**src/rtl/game_tick_scheduler.sv**
```systemverilog
// rtl/game_tick_scheduler.sv - Tetris gravity/move tick sequencer with game phase FSM
package tetris_pkg;
    typedef enum logic [2:0] {
        CMD_NONE   = 3'd0,
        CMD_LEFT   = 3'd1,
        CMD_RIGHT  = 3'd2,
        CMD_ROTATE = 3'd3,
        CMD_DROP   = 3'd4
    } command_t;
endpackage

module game_tick_scheduler #(
    parameter int GRAVITY_BASE    = 12_000_000,
    parameter int GRAVITY_STEP    = 1_000_000,
    parameter int GRAVITY_MIN     = 1_500_000,
    parameter int MAX_LEVEL       = 9,
    parameter int LINES_PER_LEVEL = 10,
    parameter int MOVE_GAP        = 2_000_000,
    parameter int CLEAR_PERIOD    = 500_000,
    parameter int CNT_W           = 24
) (
    input  logic                clk,
    input  logic                reset,
    input  logic                start,
    input  logic                pause_toggle,
    input  logic                soft_drop,
    input  logic                move_req,
    input  tetris_pkg::command_t move_cmd,
    input  logic                line_clear_active,
    input  logic                game_over,
    output logic                gravity_tick,
    output logic                move_grant,
    output tetris_pkg::command_t move_cmd_out,
    output logic [2:0]          state,
    output logic [3:0]          level,
    output logic [15:0]         lines
);

    typedef enum logic [2:0] {
        S_IDLE  = 3'd0,
        S_RUN   = 3'd1,
        S_PAUSE = 3'd2,
        S_CLEAR = 3'd3,
        S_OVER  = 3'd4
    } state_t;

    localparam logic [CNT_W-1:0] BASE_C       = CNT_W'(GRAVITY_BASE);
    localparam logic [CNT_W-1:0] STEP_C       = CNT_W'(GRAVITY_STEP);
    localparam logic [CNT_W-1:0] MIN_C        = CNT_W'(GRAVITY_MIN);
    localparam logic [CNT_W-1:0] GAP_LOAD     = CNT_W'(MOVE_GAP - 1);
    localparam logic [CNT_W-1:0] CLEAR_LAST   = CNT_W'(CLEAR_PERIOD - 1);
    localparam logic [CNT_W-1:0] SUB_LAST     = CNT_W'(LINES_PER_LEVEL - 1);
    localparam logic [3:0]       LVL_MAX      = 4'(MAX_LEVEL);

    state_t                st;
    logic [CNT_W-1:0]      grav_cnt;
    logic [CNT_W-1:0]      gap_cnt;
    logic [CNT_W-1:0]      lvl_sub;
    logic [CNT_W-1:0]      drop_amt;
    logic [CNT_W-1:0]      period;
    logic                  pend_valid;
    tetris_pkg::command_t  pend_cmd;
    logic                  tick_due;
    logic                  grant_ok;
    tetris_pkg::command_t  grant_src;

    assign state = st;

    // Gravity period for the current level, floored, then quartered during soft drop
    always_comb begin
        drop_amt = CNT_W'(level) * STEP_C;
        if ((drop_amt + MIN_C) >= BASE_C)
            period = MIN_C;
        else
            period = BASE_C - drop_amt;
        if (soft_drop)
            period = period >> 2;
    end

    // Tick and grant eligibility; a fresh request bypasses the buffer and beats an older one
    always_comb begin
        tick_due  = (grav_cnt + CNT_W'(1)) >= period;
        grant_src = move_req ? move_cmd : pend_cmd;
        grant_ok  = (move_req || pend_valid) && (gap_cnt == '0) && !tick_due;
    end

    // Phase FSM, counters, move arbitration and line/level accounting
    always_ff @(posedge clk) begin
        if (reset) begin
            st           <= S_IDLE;
            gravity_tick <= 1'b0;
            move_grant   <= 1'b0;
            move_cmd_out <= tetris_pkg::CMD_NONE;
            level        <= 4'd0;
            lines        <= 16'd0;
            lvl_sub      <= '0;
            grav_cnt     <= '0;
            gap_cnt      <= '0;
            pend_valid   <= 1'b0;
            pend_cmd     <= tetris_pkg::CMD_NONE;
        end else begin
            gravity_tick <= 1'b0;
            move_grant   <= 1'b0;
            move_cmd_out <= tetris_pkg::CMD_NONE;
            case (st)
                S_IDLE, S_OVER: begin
                    pend_valid <= 1'b0;
                    if (start) begin
                        st       <= S_RUN;
                        level    <= 4'd0;
                        lines    <= 16'd0;
                        lvl_sub  <= '0;
                        grav_cnt <= '0;
                        gap_cnt  <= '0;
                        pend_cmd <= tetris_pkg::CMD_NONE;
                    end
                end
                S_RUN: begin
                    if (game_over) begin
                        st         <= S_OVER;
                        pend_valid <= 1'b0;
                    end else if (line_clear_active) begin
                        st         <= S_CLEAR;
                        grav_cnt   <= '0;
                        pend_valid <= 1'b0;
                        if (lines != 16'hFFFF)
                            lines <= lines + 16'd1;
                        if (lvl_sub >= SUB_LAST) begin
                            lvl_sub <= '0;
                            if (level < LVL_MAX)
                                level <= level + 4'd1;
                        end else begin
                            lvl_sub <= lvl_sub + CNT_W'(1);
                        end
                    end else if (pause_toggle) begin
                        st <= S_PAUSE;
                    end else begin
                        if (tick_due) begin
                            gravity_tick <= 1'b1;
                            grav_cnt     <= '0;
                        end else begin
                            grav_cnt <= grav_cnt + CNT_W'(1);
                        end
                        if (grant_ok) begin
                            move_grant   <= 1'b1;
                            move_cmd_out <= grant_src;
                            pend_valid   <= 1'b0;
                            gap_cnt      <= GAP_LOAD;
                        end else begin
                            if (gap_cnt != '0)
                                gap_cnt <= gap_cnt - CNT_W'(1);
                            if (move_req) begin
                                pend_valid <= 1'b1;
                                pend_cmd   <= move_cmd;
                            end
                        end
                    end
                end
                S_PAUSE: begin
                    if (game_over) begin
                        st         <= S_OVER;
                        pend_valid <= 1'b0;
                    end else if (pause_toggle) begin
                        st <= S_RUN;
                    end
                end
                S_CLEAR: begin
                    if (gap_cnt != '0)
                        gap_cnt <= gap_cnt - CNT_W'(1);
                    if (game_over) begin
                        st <= S_OVER;
                    end else if (!line_clear_active) begin
                        st       <= S_RUN;
                        grav_cnt <= '0;
                    end else if (grav_cnt >= CLEAR_LAST) begin
                        gravity_tick <= 1'b1;
                        grav_cnt     <= '0;
                    end else begin
                        grav_cnt <= grav_cnt + CNT_W'(1);
                    end
                end
                default: st <= S_IDLE;
            endcase
        end
    end

endmodule

```
**config.mk**
```make
export PLATFORM = asap7
export DESIGN_NAME = game_tick_scheduler
export DESIGN_NICKNAME = d
export VERILOG_FILES = /design/src/rtl/game_tick_scheduler.sv
export SDC_FILE = /design/constraint.sdc
export NUM_CORES = 1
export LEC_CHECK = 0
export BUFFER_PORTS_ARGS = -buffer_cell BUFx2_ASAP7_75t_R
export CAP_MARGIN = 10
export CORE_ASPECT_RATIO = 1.2
export CORE_MARGIN = 1.2
export CORE_UTILIZATION = 55
export CORNER = WC
export DETAILED_ROUTE_END_ITERATION = 16
export PLACE_DENSITY = 0.73
export SLEW_MARGIN = 10
export SYNTH_ARGS = -nofsm -noshare
export SYNTH_HDL_FRONTEND = slang
export SYNTH_SLANG_ARGS = --single-unit
```
**constraint.sdc**
```tcl
# times in ps, capacitances in fF
create_clock -name clk -period 865 [get_ports clk]
set_input_delay 173 -clock clk [delete_from_list [all_inputs] [get_ports clk]]
set_output_delay 173 -clock clk [all_outputs]
set_load 1 [all_outputs]
```
==> Word-level counts from Yosys, hierarchy flattened <==
Cells that the tools add are included.
{ "word_totals": {"register_bits": 104, "latch_bits": 0, "ram_bits": 0, "rom_bits": 0, "inputBits": 11, "output_inout_bits": 28, "word_cells": 133, "mem_count": 0} }
{ "classes": {"addsub": 7, "mul": 1, "div": 0, "order_cmp": 5, "eq_ne": 22, "n_shift": 0, "muxes": 64, "n_bitwise": 2, "n_reduce_logical": 21} }
{ "ops": {"columns": ["op", "count"], "rows": [
  ["$mux 24", 18],
  ["$pmux 24 s3", 2],
  ["$mux 16", 4],
  ["$add 24x1->24 const B", 2],
  ["$pmux 24 s2", 1],
  ["$mux 3", 14],
  ["$pmux 16 s2", 1],
  ["$add 24x21->24 const B", 1],
  ["$ge 24x19->1 const B", 1],
  ["$ge 24x24->1", 1],
  ["$ge 24x24->1 const B", 1],
  ["$ge 24x4->1 const B", 1],
  ["$logic_not 24->1", 1],
  ["$reduce_bool 24->1", 1],
  ["$sub 24x1->24 const B", 1],
  ["$sub 24x24->24 const A", 1],
  ["$ne 2x2->1 const B", 11],
  ["$mux 4", 5],
  ["$mul 4x14->18 const B", 1],
  ["$add 16x1->16 const B", 1],
  ["$ne 16x16->1 const B", 1],
  ["$reduce_and 5->1", 3],
  ["$mux 1", 14],
  ["$pmux 3 s4", 1],
  ["24 further kinds", 34]
]} }

==> Depth between registers and ports, before layout <==
Gate-level depths: netlist (run 1).
{ "logic_depth": {"ltp_word": 13, "depth_mapped": 16, "depth_no_buf": 11} }

==> Worst setup path after synthesis (run 1) <==
Ideal clock, no wire load.
{ "synth_path": {"path_kind": "flip-flop to flip-flop", "from": "register grav_cnt[0]", "to": "register gap_cnt[11]", "setup_time_ps": 27.6, "t_arrival_ps": 749.3, "required_time_ps": 837.4, "setup_slack_ps": 88.1, "stages_incl_launch_ff": 15, "path_buffers": 3, "synth_period_minus_slack_ps": 776.9, "path_cell_list": "DFFHQNx1 -> BUFx6f -> OR5x1 -> BUFx3 -> OR3x2 -> OR3x1 -> XNOR2x2 -> XNOR2x2 -> AND4x1 -> NAND2x1 -> OR5x1 -> AND2x2 -> NAND2x1 -> OA211x2 -> BUFx2"} }
{ "synth_via": {"elab_chain_cells": 9} }
{ "synth_lines": {"columns": ["element", "line_no", "source"], "rows": [
  ["start: declaration", "56", "logic [CNT_W-1:0] grav_cnt;"],
  ["start signal: assignment", "142", "grav_cnt <= grav_cnt + CNT_W'(1);"],
  ["start signal: assignment", "179", "grav_cnt <= grav_cnt + CNT_W'(1);"],
  ["$add 24x1->24", "82", "tick_due = (grav_cnt + CNT_W'(1)) >= period;"],
  ["$ge 24x24->1", "82", null],
  ["$logic_not 1->1", "84", "grant_ok = (move_req || pend_valid) && (gap_cnt == '0) && !tick_due;"],
  ["$logic_and 1x1->1", "84", null],
  ["$mux 24", "144", "if (grant_ok) begin"],
  ["$mux 24", "135", "end else if (pause_toggle) begin"],
  ["$mux 24", "122", "end else if (line_clear_active) begin"],
  ["$mux 24", "119", "if (game_over) begin"],
  ["$pmux 24 s3", "105", "case (st)"],
  ["end signal: assignment", "151", "gap_cnt <= gap_cnt - CNT_W'(1);"],
  ["end signal: assignment", "169", "gap_cnt <= gap_cnt - CNT_W'(1);"],
  ["end: declaration", "57", "logic [CNT_W-1:0] gap_cnt;"]
]} }
Every way passes these cells. The select of a mux whose other input is x is not followed.
A chain may end at the register's enable or synchronous reset.

==> Worst setup path in the final report (run 1) <==
{ "layout_path": {"from": "register grav_cnt[4]", "to": "register grav_cnt[23]"} }
{ "layout_via": {"elab_chain_cells": 7, "elab_cells_between_ends": 11, "cone_classes": "1 x add/sub; 2 x order compare; 8 x mux"} }
{ "layout_lines": {"columns": ["element", "line_no", "source"], "rows": [
  ["$add 24x1->24", "82, 142, 179", null],
  ["$ge 24x24->1", "82", null],
  ["$mux 24", "138", "if (tick_due) begin"],
  ["$mux 24", "135", null],
  ["$mux 24", "122", null],
  ["$mux 24", "119", null],
  ["$pmux 24 s3 (*)", "105", null]
]} }
Every way passes the cells marked *; elsewhere a longest branch is shown, timed or not. The select of a mux whose other input is x is not followed.

==> results of run 1 <==
[worst max-delay path: stages, from the launching register on]
cell and delay (ps):
DFFHQNx1 106, OR5x1 92, BUFx2 49, NOR2x1 38, AND4x1 75, XNOR2x2 52
OR2x2 31, AND5x1 57, AOI211x1 28, OR5x1 93, AO32x1 57, BUFx2 51
AND2x2 48, AO32x1 46
[flip-flops by register name, summed over array words and instances (netlist names)]
| signal | count |
|---|---|
| lvl_sub | 4 |
| state | 3 |
| level | 4 |
| pend_cmd | 3 |
| grav_cnt | 24 |
| pend_valid | 1 |
| move_cmd_out | 3 |
| lines | 16 |
| gap_cnt | 24 |
| gravity_tick | 1 |
| move_grant | 1 |
[cell families after synthesis]
group	after synthesis	share of synthesized area, %
XOR/XNOR	39	6.70
AND/OR/NAND/NOR	295	29.0
buffers and inverters	145	9.77
adder cells (fa/ha/maj)	3	0.422
AO/OA/AOI/OAI	232	27.9
flip-flops	84	26.3
[through the flow]
step / total power (uW) / setup slack, ps / utilization [%]
4_1_cts: 306 / 43.0 / 58.1
3_3_place_gp: 246 / 39.8 / 57.0
6_report: 307 / 34.5 / 58.1
3_5_place_dp: 248 / 25.4 / 57.0
5_1_grt: 317 / 14.7 / 58.1
2_1_floorplan: 241 / 88.1 / -
[per-layer routing]
layer	vias up	GRT usage (%)	wire length [um]
M1	2788	-	-
M2	3872	21.6	737
M3	371	19.7	943
M4	37	2.03	159
M5	0	2.06	41
M6	0	0	0
M7	-	0	0
[final cells by class]
class	instances	share of cell area, %
inverters	65	2.96
repair buffers	62	4.71
clock buffers	12	1.56
multi-input cells	569	61.9
clock inverters	4	0.378
well taps	104	3.14
flip-flops and latches	84	25.4
[cell usage after synthesis (all sizes together)]
| master | instances | area, um^2 |
|---|---|---|
| AOI22 | 8 | 1.17 |
| AO22 | 4 | 0.525 |
| AND4 | 21 | 2.14 |
| OAI21 | 28 | 3.27 |
| INV | 65 | 2.84 |
| MAJ | 3 | 0.394 |
| OR2 | 19 | 1.66 |
| XOR2 | 8 | 1.28 |
| OA31 | 1 | 0.219 |
| AO221 | 6 | 0.875 |
| BUF | 80 | 6.27 |
| XNOR2 | 31 | 4.97 |
| AO21 | 64 | 5.60 |
| NOR3 | 2 | 0.321 |
| NOR2 | 36 | 3.15 |
| OA211 | 31 | 3.62 |
| OA21 | 37 | 3.78 |
| OR4 | 12 | 1.22 |
| OA22 | 2 | 0.292 |
| OAI22 | 6 | 0.875 |
| OR3 | 45 | 3.95 |
| AO32 | 20 | 2.33 |
| AOI221 | 3 | 0.612 |
| AO211 | 1 | 0.233 |
| NAND3 | 3 | 0.481 |
| AND5 | 8 | 0.933 |
| NAND2 | 53 | 4.64 |
| AND3 | 46 | 4.02 |
| OA221 | 1 | 0.233 |
| AOI211 | 1 | 0.175 |
| DFFHQN | 84 | 24.5 |
| AOI21 | 19 | 2.22 |
| OR5 | 5 | 0.583 |
| AND2 | 45 | 3.94 |
[power groups by stage]
| stage | sequential [uW] | clock, uW | combinational, uW |
|---|---|---|---|
| floorplan | 113 | 0 | 128 |
| global placement | 114 | 0 | 132 |
| detailed placement | 115 | 0 | 134 |
| CTS | 111 | 61.2 | 134 |
| global route | 111 | 64.1 | 141 |
| finish | 111 | 60.9 | 135 |
[worst max-delay path by stage]
stage	cells after the start	slack [ps]	endpoint	startpoint
2_1_floorplan	14	88	gap_cnt[11]	grav_cnt[0]
3_3_place_gp	14	40	grav_cnt[23]	soft_drop
3_5_place_dp	14	25	grav_cnt[23]	soft_drop
4_1_cts	13	43	grav_cnt[5]	grav_cnt[4]
5_1_grt	13	15	grav_cnt[5]	grav_cnt[4]
6_report	13	34	grav_cnt[23]	grav_cnt[4]
==> results.toml, run 1 <==
[final_layout]
nFillCells = 908
final_common_cell = "DFFHQNx1"
nNetsFinal = 802
antennaDiodeCount = 0
syn_to_final_growth_pct = 3.42
regArea_um2 = 24.5
fin_cells = 900
layout_common_cells = "DFFHQNx1 (84), INVx1 (64), AO21x1 (64), BUFx2 (62), NAND2x1 (53)"
multi_input_area_um2 = 59.7
fin_area_um2 = 96.5
drive_gt1_share_pct = 32.5

[timing]
holdWs_ps = 78.5
rsz0062_at_grt = "false"
finalCritPeriodShare_pct = 96.0
min_period_ps = 831
final_hold_viol_count = 0
finalSetupTns_ps = 0
tightest_slew_ps = 207
fmax_mhz = 1200
clock_skew_ps = 8.34
relSlewSlack_pct = 35.2
setup_violations = 0
maxSlewViolCount = 0

[worst_setup_path]
reg2reg_depth = 13
crit_arrival_ps = 924
critPathMaxFanout = 11
cp-end-kind = "register"
crit_required_ps = 958
timing.rr.start = "grav_cnt[4]"
timing.rr.end = "grav_cnt[23]"
r2r_slack_ps = 34
worstSetupStartpointType = "register"
path_class = "reg2reg"

[route]
viasPerCell = 7.85
wl_per_cell_um = 2.09
firstDrtPassIters = 4
wl_mm = 1.88
route.detailed.drc = 0
ant_nets = 0
drtIter0Drc = 195
dr_total_vias = 7068

[logic_synthesis]
yosysUniqueCellTypes = 37
yosysWarnings = 1
seq_area_frac_synth_pct = 26.3
syn-num-nets = 809
syn_avg_cell_area_um2 = 0.117
synth-seq-cells = 84
synthCells = 798
syn-cell-area_um2 = 93.3

[min_path]
hold_start = "pend_cmd[2]"
hold_class = "reg2reg"
whs_endpoint = "pend_cmd[2]"
whs_path_depth = 1

[place]
gp_congestion = 0.625
dp_hpwl_mm = 1.43
dp_cells = 884
numPortBuffers = 38
postPlaceCellArea_um2 = 94.6

[global_route]
grt_max_degree = 34
grt_first_pass_wirelength_mm = 3.03
gr-usage-all-layers_pct = 9.42
grt_overflow = 0
first_global_vias = 6428

[clocking]
cts-root-buf = "BUFx4"
clk_latency_ps = 96
post_cts_resized = 0
cts_tree = "built"
hold_buffers = 0
htree_levels = 3
clk_pin_slew_ps = 41
clock-sinks = 84
postCtsSetupBuffers = 0
cts_inserted_buffers = 9
cts_buffer_depth = 2

[floorplanning]
die_h_um = 16.7
start_util_pct = 56.2
num_rows = 52
core_um2 = 166
die-area_um2 = 238
die_w_um = 14.3
ios = 39

[pwr]
power_density_nw_per_um2 = 3180
clkPwrFrac_pct = 19.9
power.internal_uw = 197
switching_share_pct = 35.2
switchingPower_uw = 108
combPwrFrac_pct = 44.0
seqPwrFrac_pct = 36.1
ir_drop_uv = 1410
p_leak_uw = 1.25

[job]
maxCapViolations = 0

[outcome]
outcome = "completed"
No activity file was read; power rests on OpenSTA's default activity.
==> run 2, diff against run 1 <==
Settings changed: BUFFER_PORTS_ARGS -buffer_cell BUFx2_ASAP7_75t_R to default, DONT_BUFFER_PORTS from default to 1, PLACE_DENSITY 0.73 to 0.71, SLEW_MARGIN 10 to 20.
==> run 2 against run 1 <==
  * Critical path depth down 1
  * Clock power up 10%
  * Cell count down 4.4%
  * Largest cell class unchanged
  * Clock skew down 1.8 ps
  * Worst hold slack worse by 20 ps
  * Combinational power about the same
  * Maximum frequency down 0.19%
  * Critical endpoint is now gap_cnt[13]
  * Via count down 1.1%
  * Non-clock buffer count down 40
  * Utilization down 1.4 points
  * Flip-flop and latch count unchanged
  * First-iteration DRC count up 4.6%
==> results.toml, run 2 (synthesized netlist as in run 1, its figures left out) <==
[clocking]
htree_levels = 3
clock-sinks = 84
clk_latency_ps = 97
cts_tree = "built"
clk_pin_slew_ps = 42
hold_buffers = 0
cts-root-buf = "BUFx4"
cts_inserted_buffers = 9
cts_buffer_depth = 2
postCtsSetupBuffers = 0

[route]
wl_m2_um = 707
dr_total_vias = 6987
ant_nets = 0
wl_m3_um = 973
dr_wl_m4_um = 157
routed.top_layer = "M5"
viasPerCell = 8.12
route.detailed.drc = 0
wl_per_cell_um = 2.20
drtIter0Drc = 204
wl_mm = 1.89
firstDrtPassIters = 4

[timing]
maxSlewViolCount = 0
tightest_slew_ps = 207
relSlewSlack_pct = 35.2
finalCritPeriodShare_pct = 96.2
rsz0062_at_grt = "false"
clock_skew_ps = 6.51
setup_violations = 0
final_hold_viol_count = 0
finalSetupTns_ps = 0
fmax_mhz = 1200
min_period_ps = 832

[floorplanning]
start_util_pct = 56.2
die_w_um = 14.3
num_rows = 52
ios = 39
die-area_um2 = 238
core_um2 = 166
die_h_um = 16.7

[outcome]
outcome = "completed"

[job]
maxCapViolations = 0

[pwr]
p_leak_uw = 1.18
power.internal_uw = 200
switching_share_pct = 35.3
switchingPower_uw = 109
ir_drop_uv = 1410
combPwrFrac_pct = 42.9
totalPowerFinal_uw = 310
power_density_nw_per_um2 = 3290
seqPwrFrac_pct = 35.4
clkPwrFrac_pct = 21.7

[worst_setup_path]
crit_arrival_ps = 908
reg2reg_depth = 12
cpLargestDelayFamily = "simple AND/OR/NAND/NOR gates"
crit_required_ps = 941
path_class = "reg2reg"
timing.rr.start = "grav_cnt[4]"
r2r_slack_ps = 33
cp-end-kind = "register"
timing.rr.end = "gap_cnt[13]"
slowest_delay_ps = 107
slowest_stage = "DFFHQNx1"
crit_chain = "OR5x1 > BUFx2 > NOR2x1 > AND4x1 > XNOR2x2 > OR2x2 > AND5x1 > AOI211x1 > OR5x1 > AND2x2 > NAND2x1 > OA211x2"
worstSetupStartpointType = "register"
critPathMaxFanout = 9
critPathBufInv = 1
worst_path_most_repeated_cell = "OR5x1"

[min_path]
hold_start = "reset"
whs_path_depth = 1
whs_endpoint = "lines[9]"
hold_class = "in2reg"

[final_layout]
nFillCells = 889
drive_gt1_share_pct = 29.1
layout_common_cells = "DFFHQNx1 (84), INVx1 (64), AO21x1 (64), NAND2x1 (53), AND3x1 (46)"
nNetsFinal = 762
syn_to_final_growth_pct = 0.984
top_regs = "gap_cnt (24), grav_cnt (24), lines (16)"
antennaDiodeCount = 0
final_common_cell = "DFFHQNx1"

[global_route]
grt_overflow = 0
first_global_vias = 6469
grt_max_degree = 28
grt_first_pass_wirelength_mm = 3.06
gr-usage-all-layers_pct = 9.61

[place]
numPortBuffers = 0
dp_hpwl_mm = 1.42
gp_congestion = 0.585
## run 2: cell count changes in the layout (fill, tap and decap cells not counted), sizes merged
cell     change
BUF         -41
CKINVDC      +2
INV          -1
## run 2: worst max path at each step
stage,cells after the start,slack [ps],end,start
2_1_floorplan,14,88,gap_cnt[11],grav_cnt[0]
3_3_place_gp,11,31,grav_cnt[23],soft_drop
3_5_place_dp,12,16,grav_cnt[14],grav_cnt[4]
4_1_cts,12,12,grav_cnt[14],grav_cnt[4]
5_1_grt,12,15,gap_cnt[22],grav_cnt[4]
6_report,12,33,gap_cnt[13],grav_cnt[4]
## run 2: area by class of cell
cell class	instances	area, um^2	area share [%]
Clock buffer	11	1.56	1.66
Timing Repair Buffer	22	1.60	1.70
Multi-Input combinational cell	569	59.7	63.4
Tap cell	104	3.03	3.22
Clock inverter	5	0.962	1.02
Sequential cell	84	24.5	26.0
Inverter	65	2.86	3.03
## run 2: metal layers
metal / up-vias / GRT usage [%]
M3: 374 / 20.6
M1: 2708 / -
M2: 3867 / 20.9
M4: 38 / 2.09
M6: 0 / 0
M5: 0 / 2.74
M7: - / 0
## run 2: timing repair
action,CTS,global route
hold endpoints to repair,0,0
gates resized for setup,0,1
setup endpoints to repair,0,8
## run 2: power groups by stage
stage | clock [uW] | sequential [uW] | combinational, uW
after CTS | 68.1 | 110 | 132
after global routing | 70.7 | 111 | 139
after detailed placement | 0 | 114 | 131
after global placement | 0 | 114 | 130
after floorplan | 0 | 113 | 128
final | 67.2 | 110 | 133
## run 2: per-stage QoR
step / instance area (um^2) / hold WS (ps) / instances / worst slack [ps] / util (%)
3_3_place_gp: 91.7 / 75.6 / 844 / 31.0 / 55.2
4_1_cts: 94.2 / 57.1 / 860 / 11.6 / 56.7
2_1_floorplan: 93.3 / 73.4 / 798 / 88.1 / -
5_1_grt: 94.2 / 50.2 / 860 / 15.2 / 56.8
3_5_place_dp: 91.7 / 78.3 / 844 / 15.8 / 55.2
6_report: 94.2 / 58.3 / 860 / 32.9 / 56.8
